### src/rtl/uart_tx.sv
// Buffered 8N1 UART transmitter: a small byte FIFO on a valid/ready write port
// feeding a bit-timer FSM that shifts each byte out LSB-first on o_txd.
module uart_tx #(
    parameter int CLKS_PER_BIT = 104,
    parameter int FIFO_DEPTH   = 4,
    parameter int CNT_W        = 3
) (
    input  logic             i_clk,
    input  logic             i_rst,
    input  logic             i_valid,
    input  logic [7:0]       i_data,
    output logic             o_ready,
    output logic             o_busy,
    output logic [CNT_W-1:0] o_fifo_count,
    output logic             o_txd
);

    localparam int PTR_W = $clog2(FIFO_DEPTH);
    localparam int TMR_W = $clog2(CLKS_PER_BIT);
    localparam logic [TMR_W-1:0] TMR_LOAD = TMR_W'(CLKS_PER_BIT - 1);
    localparam logic [CNT_W-1:0] FULL     = CNT_W'(FIFO_DEPTH);

    typedef enum logic [1:0] {IDLE, START, DATA, STOP} state_t;

    logic [7:0]       mem [FIFO_DEPTH];
    logic [PTR_W-1:0] wr_ptr_reg;
    logic [PTR_W-1:0] rd_ptr_reg;
    logic [CNT_W-1:0] count_reg;
    state_t           state_reg;
    logic [TMR_W-1:0] timer_reg;
    logic [2:0]       index_reg;
    logic [7:0]       shift_reg;
    logic             txd_reg;

    logic push;
    logic pop;
    logic timer_done;

    // Fullness is judged on the pre-edge count, so a pop on the same edge
    // never makes room for a write.
    assign push       = i_valid && (count_reg != FULL);
    assign timer_done = (timer_reg == '0);
    assign pop        = (count_reg != '0) &&
                        ((state_reg == IDLE) || ((state_reg == STOP) && timer_done));

    always_ff @(posedge i_clk) begin
        if (push) begin
            mem[wr_ptr_reg] <= i_data;
        end
    end

    always_ff @(posedge i_clk) begin
        if (i_rst) begin
            wr_ptr_reg <= '0;
            rd_ptr_reg <= '0;
            count_reg  <= '0;
            state_reg  <= IDLE;
            timer_reg  <= '0;
            index_reg  <= '0;
            shift_reg  <= '0;
            txd_reg    <= 1'b1;
        end else begin
            if (push) begin
                wr_ptr_reg <= wr_ptr_reg + 1'b1;
            end
            if (pop) begin
                rd_ptr_reg <= rd_ptr_reg + 1'b1;
            end
            case ({push, pop})
                2'b10:   count_reg <= count_reg + 1'b1;
                2'b01:   count_reg <= count_reg - 1'b1;
                default: count_reg <= count_reg;
            endcase

            case (state_reg)
                IDLE: begin
                    txd_reg <= 1'b1;
                    if (pop) begin
                        shift_reg <= mem[rd_ptr_reg];
                        timer_reg <= TMR_LOAD;
                        txd_reg   <= 1'b0;
                        state_reg <= START;
                    end
                end
                START: begin
                    if (timer_done) begin
                        txd_reg   <= shift_reg[0];
                        timer_reg <= TMR_LOAD;
                        index_reg <= '0;
                        state_reg <= DATA;
                    end else begin
                        timer_reg <= timer_reg - 1'b1;
                    end
                end
                DATA: begin
                    if (timer_done) begin
                        timer_reg <= TMR_LOAD;
                        if (index_reg == 3'd7) begin
                            txd_reg   <= 1'b1;
                            state_reg <= STOP;
                        end else begin
                            shift_reg <= shift_reg >> 1;
                            txd_reg   <= shift_reg[1];
                            index_reg <= index_reg + 1'b1;
                        end
                    end else begin
                        timer_reg <= timer_reg - 1'b1;
                    end
                end
                STOP: begin
                    if (timer_done) begin
                        // Chain straight into the next start bit when data is waiting.
                        if (pop) begin
                            shift_reg <= mem[rd_ptr_reg];
                            timer_reg <= TMR_LOAD;
                            txd_reg   <= 1'b0;
                            state_reg <= START;
                        end else begin
                            state_reg <= IDLE;
                        end
                    end else begin
                        timer_reg <= timer_reg - 1'b1;
                    end
                end
                default: state_reg <= IDLE;
            endcase
        end
    end

    assign o_ready      = (count_reg != FULL);
    assign o_busy       = (state_reg != IDLE) || (count_reg != '0);
    assign o_fifo_count = count_reg;
    assign o_txd        = txd_reg;

endmodule

### config.mk
export PLATFORM = asap7
export DESIGN_NAME = uart_tx
export DESIGN_NICKNAME = d
export VERILOG_FILES = /design/src/rtl/uart_tx.sv
export SDC_FILE = /design/constraint.sdc
export NUM_CORES = 1
export LEC_CHECK = 0
export ABC_AREA = 1
export BUFFER_PORTS_ARGS = -buffer_cell BUFx2_ASAP7_75t_R
export CAP_MARGIN = 30
export CORE_ASPECT_RATIO = 0.75
export CORE_UTILIZATION = 40
export CORNER = WC
export DETAILED_ROUTE_END_ITERATION = 6
export GPL_TIMING_DRIVEN = 0
export PLACE_DENSITY_LB_ADDON = 0.05
export SLEW_MARGIN = 0
export SYNTH_ARGS = -nofsm -noshare
export SYNTH_HDL_FRONTEND = slang
export SYNTH_SLANG_ARGS = --single-unit
### constraint.sdc
# times in ps, capacitances in fF
create_clock -name i_clk -period 1100 [get_ports i_clk]
set_input_delay 220 -clock i_clk [delete_from_list [all_inputs] [get_ports i_clk]]
set_output_delay 220 -clock i_clk [all_outputs]
set_load 0.5 [all_outputs]
=== Yosys cells after proc, flatten, opt, wreduce, memory -nomap -nowiden ===
Memory sizes are Yosys's and may differ from the RTL's. A register that Yosys moved wholly into a read port is not among the register bits.
Cells that the tools add are included.

* RAM bits: 32
* Flip-flop bits (word level): 28
* Logic and storage cells: 78
* Output and inout bits: 6
* Input port bits: 11
* Memories kept: 1

{| class="wikitable"
|+ Memories
! memory !! depth !! bits a word !! rd ports !! clocked after Yosys merged registers in !! write ports !! line !! text
|-
| mem || 4 || 8 || 1 || 1 || 1 || 25 || <nowiki>logic [7:0] mem [FIFO_DEPTH];</nowiki>
|}

* Muxes and demuxes: 32
* Add/subtract/negate cells: 6
* Equal/unequal tests: 14
* Reductions and logical operators: 17

{| class="wikitable"
|+ Operator list
! kind !! count
|-
| $mux W8 || 4
|-
| $pmux W8 S3 || 1
|-
| $mux W7 || 3
|-
| $pmux W7 S3 || 1
|-
| $mux W2 || 7
|-
| $ne A2 B2 Y1 const B || 7
|-
| $pmux W3 S2 || 2
|-
| $reduce_and A4 Y1 || 3
|-
| $mux W1 || 9
|-
| $mux W3 || 3
|-
| $pmux W2 S4 || 1
|-
| $logic_not A7 Y1 || 1
|-
| $sub A7 B1 Y7 const B || 1
|-
| $add A3 B1 Y3 const B || 2
|-
| $eq A2 B2 Y1 const B || 3
|-
| $reduce_bool A2 Y1 || 3
|-
| $reduce_bool A3 Y1 || 2
|-
| $reduce_and A5 Y1 || 1
|-
| $add A2 B1 Y2 const B || 2
|-
| $eq A2 B1 Y1 const B || 2
|-
| $pmux W1 S4 || 1
|-
| $eq A3 B3 Y1 const B || 1
|-
| $logic_and A1 B1 Y1 || 3
|-
| $ne A3 B3 Y1 const B || 1
|-
| other kinds (4) || 5
|}

=== Logic depth before layout (Yosys ltp) ===
Gate-level depths: netlist of run 1.

* Word-level depth: 7
* Mapped depth: 9

=== Worst setup path after synthesis of run 1 ===
No wires, ideal clock.

* Kind: input -> register
* Start: input port i_valid
* End: register wr_ptr_reg[1]
* Setup slack: 649.0 ps
* Path buffers: 1
* Stages on the path: 6
* Arrival time: 421.4 ps
* Data required time: 1070.4 ps
* Cell sequence: NAND2x2 -> OR2x6 -> NOR2x2 -> BUFx12f -> INVx1 -> AND3x1

* Cells in the longest elaborated chain, start to end: 1

{| class="wikitable"
|+ Ends and longest elaborated chain
! item !! line !! text
|-
| start: declaration || 10 || <nowiki>input logic i_valid,</nowiki>
|-
| $logic_and A1 B1 Y1 || 41 || <nowiki>assign push = i_valid && (count_reg != FULL);</nowiki>
|-
| end signal: assignment || 64 || <nowiki>wr_ptr_reg <= wr_ptr_reg + 1'b1;</nowiki>
|-
| end: declaration || 26 || <nowiki>logic [PTR_W-1:0] wr_ptr_reg;</nowiki>
|}

No other way between the ends.
A chain may end at the register's enable or synchronous reset.

=== Worst setup path in the final report of run 1 ===
* Start: register state_reg[1]
* End: output port o_busy

* Cells in the longest elaborated chain, start to end: 2

{| class="wikitable"
|+ Ends and longest elaborated chain
! item !! line !! text
|-
| start: declaration || 29 || <nowiki>state_t state_reg;</nowiki>
|-
| start signal: assignment || 57 || <nowiki>state_reg <= IDLE;</nowiki>
|-
| start signal: assignment || 82 || <nowiki>state_reg <= START;</nowiki>
|-
| start signal: assignment || 90 || <nowiki>state_reg <= DATA;</nowiki>
|-
| $reduce_bool A2 Y1 || 131 || <nowiki>assign o_busy = (state_reg != IDLE) || (count_reg != '0);</nowiki>
|-
| $logic_or A1 B1 Y1 || 131 ||
|-
| end: declaration || 13 || <nowiki>output logic o_busy,</nowiki>
|}

No other way between the ends.

==> results of run 1 <==
stage by stage:
step	utilization	power [uW]	instance area [sq um]	hold slack [ps]	instances
after floorplan	-	228.2	44.35	88.62	344
after global placement	0.4402	244.7	47.44	92.86	426
after detailed placement	0.4402	245.0	47.44	93.02	426
after CTS	0.4579	286.9	49.35	93.58	442
after global routing	0.4579	297.3	49.35	95.80	442
final	0.4579	284.9	49.35	93.00	442
cell type report:
class                           instances  area, sq um  area share
Inverter                               26        1.196     0.02422
Clock buffer                           15        1.837     0.03722
Sequential cell                        62        18.08      0.3663
Multi-Input combinational cell        242        23.53      0.4768
Buffer                                 14        1.545     0.03131
Timing Repair Buffer                   16        1.166     0.02363
Tap cell                               66        1.925     0.03900
Clock inverter                          1      0.07290    0.001477
worst max-delay path by stage:
stage / cells after the start / end / start / slack [ps]
2_1_floorplan: 6 / wr_ptr_reg[1] / i_valid / 649
3_5_place_dp: 5 / o_busy / state_reg[1] / 587
6_report: 5 / o_busy / state_reg[1] / 490
4_1_cts: 5 / o_busy / state_reg[1] / 483
5_1_grt: 5 / o_busy / state_reg[1] / 462
3_3_place_gp: 5 / o_busy / state_reg[1] / 585
routing by layer:
metal  vias to the layer above  track usage  wire length (microns)
M1                        1199            -                      -
M2                        1567       0.1868                    429
M3                          72       0.1099                    323
M4                          19      0.02687                     42
M5                           0      0.01770                     17
M6                           0            0                      0
M7                           -            0                      0
where the power goes:
part,internal (uW),switching [uW]
Combinational,68.5,65.2
Clock,23.9,18.9
Sequential,92.3,15.6
logic make-up (layout without fill, tap and decap cells):
group	Yosys count	in the layout	share of synthesized area
DFF	62	62	0.4076
buffers and inverters	40	72	0.06180
and+or+nand+nor	114	114	0.2410
AOI/OAI and AO/OA	126	126	0.2824
xor gates and xnor gates	2	2	0.007232
placed cells by master, fill, tap and decap left out, drive strengths merged:
cell type / instances
XOR2: 1
OR3: 11
DFFHQN: 62
NAND3: 3
OR2: 1
AND3: 7
XNOR2: 1
NAND2: 39
AOI22: 1
AOI21: 16
AOI211: 2
OAI21: 5
NOR2: 34
INV: 27
AND2: 19
AO21: 59
OA21: 43
BUF: 45
==> out/qor.yml, run 1 <==
outcome: "complete, no violations"
drt_pass1_iterations: 3
ctsResizeCount: 0
ios: 17
path_clk_slew_ps: 31
cpPeakStageDelay_ps: 86
io_buffer_count: 16
min_period_over_period: 0.5549
hp-start: "index_reg[1]"
synth_seq_cells: 62
diodes: 0
synth.yosys.warnings: 1
route.detailed.drc: 0
grtUsageTotal: 0.06896
reg2reg_depth: 7
post-route-min-period_ps: 610.4
cts_tree: "done"
drtIter0Drc: 18
path_class: "reg -> out"
die_h_microns: 11.12
initial_utilization: 0.4115
max_slew_margin: 0.5880
clock-sinks: 62
die-width_microns: 14.16
r2r-start: "timer_reg[2]"
syn-cell-area_sq_um: 44.35
synth_top_area_share: 0.4076
synthDistinctLibCells: 28
synth-seq-area-share: 0.4076
finalWorstSetupSlack_ps: 489.6
path_buf_inv: 3
hpwlAfterDp_microns: 587.5
core_area_sq_um: 107.8
cp-start-kind: "flop"
cp_max_fo: 10
via_per_inst: 6.464
htreeDepth: 3
insertion_delay_ps: 90
path_cells: "BUFx2, NAND2x1, NOR2x1, INVx1, BUFx2"
drv_cap: 0
gp_congestion: 0.5367
grt_overflow: 0
min_to: "index_reg[1]"
vias: 2857
power.density_nw_per_um2: 5773
synth_area_per_cell_sq_um: 0.1289
cp_slowest_cell: "DFFHQNx1"
ir_drop_mv: 1.027
finalMaxSlewViolations: 0
min_path_cells: 1
grt_pass1_wl_microns: 1333
synth_top_cells_by_count: "DFFHQNx1, AO21x1, OA21x2"
cts_root_buf: "BUFx4"
fill_cells: 609
finalHoldViolCount: 0
dieArea_sq_um: 157.4
finClkSkew_ps: 5.562
area_delta_synth_final_pct: 11.28
synth_nets: 355
nets: 382
setup-tns-final_ps: 0
hold_class: "reg -> reg"
synth_most_common_cell: "DFFHQNx1"
crit_arrival_ps: 390
clockBufferDepth: 2
yosys.area.top_type: "DFFHQNx1"
wl_microns: 812
place_ws_ps: 586.6
max_freq_ghz: 1.638
postCtsHoldBufs: 0
rsz0062_at_grt: "no"
r2r_setup_slack_ps: 640
worst_slew_pin_slew_ps: 131.8
drive_gt1_frac: 0.3218
critPathMostFrequentCell: "BUFx2"
num_rows: 33
worstSetupEndpointType: "primary output"
netlist_instances: 344
p_leak_uw: 0.5709
grt_start_max_net_pins: 11
cts_setup_buffers: 0
r2r-end: "shift_reg[7]"
synth.area.top_cells: "DFFHQNx1, AO21x1, OA21x2, NAND2x1, NOR2x1"
cp_top_family: "buffers and inverters"
postRouteAntennaNets: 0
synth_flop_cell: "DFFHQNx1"
cts_buffers: 9
setup_viol: 0
wl_per_cell_microns: 1.837
largest_reg_flops: 32
crit_required_ps: 880
grt_pass1_vias: 2788
async_reset_ff_frac: 0
Power figures use the tool's default switching activity.
==> inputs of run 2 (changes only) <==
Clock period 1100 ps to 495 ps, I/O delays scaled along.
==> out/qor.yml, run 2 (synthesis gave the netlist of run 1 again) <==
worst_slew_pin_slew_ps: 131.5  # was 131.8 ps
setup_viol: 0  # unchanged
drive_gt1_frac: 0.3245  # was 0.3218
largest_reg_flops: 32  # unchanged
ir_drop_mv: 2.280  # was 1.027 mV
layout_common_cells: "DFFHQNx1, AO21x1, OA21x2, NAND2x1, NOR2x1"  # unchanged
ios: 17  # unchanged
drv_cap: 0  # unchanged
crit_arrival_ps: 371  # was 390 ps
total_power_uw: 633.1  # was 284.9 uW
core_area_sq_um: 107.8  # unchanged
drt_pass1_iterations: 3  # unchanged
hold_class: "in -> reg"  # was reg -> reg
r2r-start: "timer_reg[2]"  # unchanged
max_freq_ghz: 2.128
num_rows: 33  # unchanged
wl_microns: 811  # was 812 microns
clockBufferDepth: 2  # unchanged
max_slew_margin: 0.5892  # was 0.5880
die_h_microns: 11.12  # unchanged
cp-start-kind: "flop"  # unchanged
gp_congestion: 0.5367  # unchanged
hpwlAfterDp_microns: 587.5  # unchanged
power.density_nw_per_um2: 12810  # was 5773 nW/um^2
r2r_setup_slack_ps: 36  # was 640 ps
cts_buffers: 9  # unchanged
finalMaxSlewViolations: 0  # unchanged
grt_pass1_wl_microns: 1332  # was 1333 microns
p_leak_uw: 0.5727  # was 0.5709 uW
rsz0062_at_grt: "no"  # unchanged
path_cells: "NAND3x1, NOR2x1, INVx1, BUFx2"  # was BUFx2, NAND2x1, NOR2x1, INVx1, BUFx2
finalHoldViolCount: 0  # unchanged
finClkSkew_ps: 5.562  # unchanged
postCtsHoldBufs: 0  # unchanged
hp-start: "i_data[0]"  # was index_reg[1]
die-width_microns: 14.16  # unchanged
worstSetupEndpointType: "primary output"  # unchanged
io_buffer_count: 16  # unchanged
clock-sinks: 62  # unchanged
wl_m4_microns: 43  # was 42 microns
dr_wl_m3_microns: 323  # unchanged
nets: 382  # unchanged
area_delta_synth_final_pct: 11.44  # was 11.28%
cp_max_fo: 5  # was 10
drt-m2-wl_microns: 428  # was 429 microns
crit_start: "o_fifo_count[1]"  # was state_reg[1]
cts_tree: "done"  # unchanged
grt_start_max_net_pins: 11  # unchanged
cpPeakStageDelay_ps: 112  # was 86 ps
outcome: "complete, no violations"  # unchanged
grt_pass1_vias: 2787  # was 2788
route.detailed.drc: 0  # unchanged
setup-tns-final_ps: 0  # unchanged
insertion_delay_ps: 90  # about the same
grt_overflow: 0  # unchanged
postRouteAntennaNets: 0  # unchanged
grtUsageTotal: 0.06891  # was 0.06896
cts_root_buf: "BUFx4"  # unchanged
drtIter0Drc: 18  # unchanged
min_period_over_period: 0.9492
diodes: 0  # unchanged
timing.hold.ws_ps: 46.74  # was 93.00 ps
dieArea_sq_um: 157.4  # unchanged
initial_utilization: 0.4115  # unchanged
wl_per_cell_microns: 1.835  # was 1.837 microns
vias: 2854  # was 2857
htreeDepth: 3  # unchanged
cp_slowest_cell: "DFFHQNx1"  # unchanged
top_layer_used: "M5"  # unchanged
path_class: "reg -> out"  # unchanged
via_per_inst: 6.457  # was 6.464
post-route-min-period_ps: 469.9
path_clk_slew_ps: 32  # was 31 ps
crit_required_ps: 396  # was 880 ps
final_common_cell: "DFFHQNx1"  # unchanged
## run 2: what timing repair did
| action | CTS | global route |
|---|---|---|
| pin swaps | 0 | 0 |
| gates resized for setup | 1 | 1 |
| setup buffers | 0 | 0 |
| setup endpoints to repair | 1 | 1 |
## run 2: final timing paths
path / to / cells after the start
setup / recovery: o_busy / 4
setup reg to reg: shift_reg[7] / 7
hold / removal: mem[1][0] / 2
hold reg to reg: index_reg[1] / 1
## run 2: routing by layer
layer / up-vias / track usage
M1: 1199 / -
M2: 1558 / 0.1863
M3: 78 / 0.1101
M4: 19 / 0.02687
M5: 0 / 0.01770
M6: 0 / 0
M7: - / 0
## run 2: per-stage QoR
stage	instance area [sq um]	setup WS [ps]	std cells	utilization
final	49.43	25.13	442	0.4586
after global routing	49.43	2.214	442	0.4586
after CTS	49.41	18.06	442	0.4585
after detailed placement	47.44	43.54	426	0.4402
after global placement	47.44	40.35	426	0.4402
after floorplan	44.35	82.93	344	-
## run 2: cell type report
| cell class | instances | area [sq um] |
|---|---|---|
| Buffer | 14 | 1.560 |
| Clock inverter | 1 | 0.07290 |
| Timing Repair Buffer | 16 | 1.166 |
| Multi-Input combinational cell | 242 | 23.59 |
| Clock buffer | 15 | 1.837 |
| Inverter | 26 | 1.196 |
| Tap cell | 66 | 1.925 |
| Sequential cell | 62 | 18.08 |
| Fill cell | 610 | 58.35 |
## run 2: critical path, delay by kind of cell (launching register included)
family | cells | cell delay [ps]
simple gates | 2 | 93
buf+inv | 2 | 74
flops | 1 | 112
## run 2: power breakdown
part | switching, uW | total, uW | internal (uW)
clock | 42.0 | 95.2 | 53.2
combinational | 145 | 298 | 153
sequential | 34.6 | 240 | 205
==> inputs of run 3 (changes only) <==
Settings changed: CORE_MARGIN set to 2.
==> out/qor.yml, run 3 (synthesis gave the netlist of run 1 again) <==
hold_class: "in -> reg"  # unchanged
cts_root_buf: "BUFx4"  # unchanged
drive_gt1_frac: 0.3209  # was 0.3245
path_clk_slew_ps: 31  # was 32 ps
clockBufferDepth: 2  # unchanged
clock-sinks: 62  # unchanged
power.density_nw_per_um2: 12680  # was 12810 nW/um^2
finalMaxSlewViolations: 0  # unchanged
largest_reg_flops: 32  # unchanged
worst_slew_pin_slew_ps: 132.2  # was 131.5 ps
insertion_delay_ps: 89  # was 90 ps
finalHoldViolCount: 0  # unchanged
grt_pass1_vias: 2714  # was 2787
gp_congestion: 0.5403  # was 0.5367
pwr-share-seq: 0.386  # was 0.379
finClkSkew_ps: 5.481  # was 5.562 ps
p_comb_frac: 0.480  # was 0.471
postRouteAntennaNets: 0  # unchanged
cp_slowest_cell: "DFFHQNx1"  # unchanged
setup-tns-final_ps: 0  # unchanged
intPower_uw: 402.4  # was 411.0 uW
grt_overflow: 0  # unchanged
path_cells: "BUFx2, NAND2x2, NOR2x1, INVx1, BUFx2"  # was NAND3x1, NOR2x1, INVx1, BUFx2
cp-start-kind: "flop"  # unchanged
rsz0062_at_grt: "no"  # unchanged
drv_cap: 0  # unchanged
wl_per_cell_microns: 1.877  # was 1.835 microns
dieArea_sq_um: 212.0  # was 157.4 sq um
p_leak_uw: 0.5658  # was 0.5727 uW
cpPeakStageDelay_ps: 86  # was 112 ps
drtIter0Drc: 46  # was 18
worstSetupEndpointType: "primary output"  # unchanged
core_area_sq_um: 107.8  # unchanged
fin_cells: 440  # was 442
post-route-min-period_ps: 469.9  # about the same
dr_wl_m3_microns: 347  # was 323 microns
min_period_over_period: 0.9494  # was 0.9492
max_slew_margin: 0.5868  # was 0.5892
path_class: "reg -> out"  # unchanged
switching_share: 0.3528  # was 0.3500
cp_max_fo: 10  # was 5
drt_pass1_iterations: 4  # was 3
multi_input_area_sq_um: 23.59  # unchanged
ios: 17  # unchanged
grtUsageTotal: 0.04855  # was 0.06891
cts_buffers: 9  # unchanged
post-place-cells: 426  # unchanged
max_freq_ghz: 2.128  # about the same
area_delta_synth_final_pct: 10.68  # was 11.44%
vias: 2879  # was 2854
regArea_sq_um: 18.08  # unchanged
htreeDepth: 3  # unchanged
io_buffer_count: 16  # unchanged
critPathMostFrequentCell: "BUFx2"
fill_cells: 591  # was 610
grt_start_max_net_pins: 11  # unchanged
wl_microns: 826  # was 811 microns
initial_utilization: 0.4115  # unchanged
via_per_inst: 6.543  # was 6.457
diodes: 0  # unchanged
cts_tree: "done"  # unchanged
power.clock.fraction: 0.134  # was 0.150
crit_arrival_ps: 371  # about the same
wl_m4_microns: 40  # was 43 microns
ir_drop_mv: 2.215  # was 2.280 mV
drt-m2-wl_microns: 422  # was 428 microns
nets: 382  # unchanged
hpwlAfterDp_microns: 610.1  # was 587.5 microns
setup_viol: 0  # unchanged
crit_required_ps: 396  # about the same
route.detailed.drc: 0  # unchanged
num_rows: 33  # unchanged
die-width_microns: 16.16  # was 14.16 microns
cp_top_family: "buffers and inverters"  # was flip-flops
layout_common_cells: "DFFHQNx1, AO21x1, OA21x2, NAND2x1, NOR2x1"  # unchanged
path_buf_inv: 3  # was 2
grt_pass1_wl_microns: 1325  # was 1332 microns
power.switching_uw: 219.6  # was 221.6 uW
die_h_microns: 13.12  # was 11.12 microns
final_common_cell: "DFFHQNx1"  # unchanged
outcome: "complete, no violations"  # unchanged
utilization: 0.4555  # was 0.4586
==> run 3: changes by cell type in the layout (fill, tap and decap cells not counted), sizes merged <==
cell,change
INV,-1
BUF,-1
==> run 3: metal layers <==
layer / part of all wire / track usage
M2: 0.51 / 0.1254
M3: 0.42 / 0.08163
M7: 0 / 0
M5: 0.019 / 0.01223
M4: 0.048 / 0.01877
M6: 0 / 0
==> run 3: layout make-up <==
cell class	instances	share of cell area
flip-flops and latches	62	0.3683
well taps	66	0.03920
repair buffers	16	0.02376
multi-input cells	242	0.4805
clock buffers	14	0.03237
plain buffers	14	0.03148
inverters	26	0.02435
==> run 3: worst paths after layout <==
check | startpoint | cells past startpoint | end | slack (ps)
setup / recovery | state_reg[1] | 5 | o_busy | 25
hold / removal | i_data[4] | 2 | mem[3][4] | 48
setup reg to reg | timer_reg[2] | 7 | shift_reg[7] | 38
hold reg to reg | index_reg[1] | 1 | index_reg[1] | 95
==> run 3: per-stage QoR <==
step / setup WS, ps / hold WS (ps) / power (uW) / area (sq um)
global placement: 39.57 / 92.82 / 543.3 / 47.44
detailed placement: 39.62 / 95.34 / 544.6 / 47.44
floorplan: 82.93 / 88.62 / 506.4 / 44.35
global route: 2.520 / 42.47 / 648.0 / 49.09
CTS: 17.10 / 44.88 / 627.0 / 49.09
finish: 25.06 / 47.59 / 622.6 / 49.09
==> run 3: power groups by stage <==
stage	registers, uW	clock network [uW]	logic, uW
floorplan	241	0	266
CTS	240	85.5	301
detailed placement	245	0	300
finish	240	83.6	299
global route	244	89.0	315
global placement	245	0	298
==> run 3: what timing repair did <==
item	in CTS	in global routing
setup buffers	0	0
resized for setup	1	0
hold buffers	0	0
setup endpoints to repair	1	0
endpoints found under the hold margin	0	0
==> run 3: worst reg2reg max path, stage delays in order (launching register included) <==
cell and delay [ps]:
DFFHQNx1 107, NAND2x1 26, NOR2x1 39, NAND2x1 50, AOI21x1 78, NOR2x2 66
AND2x2 49, AOI211x1 21
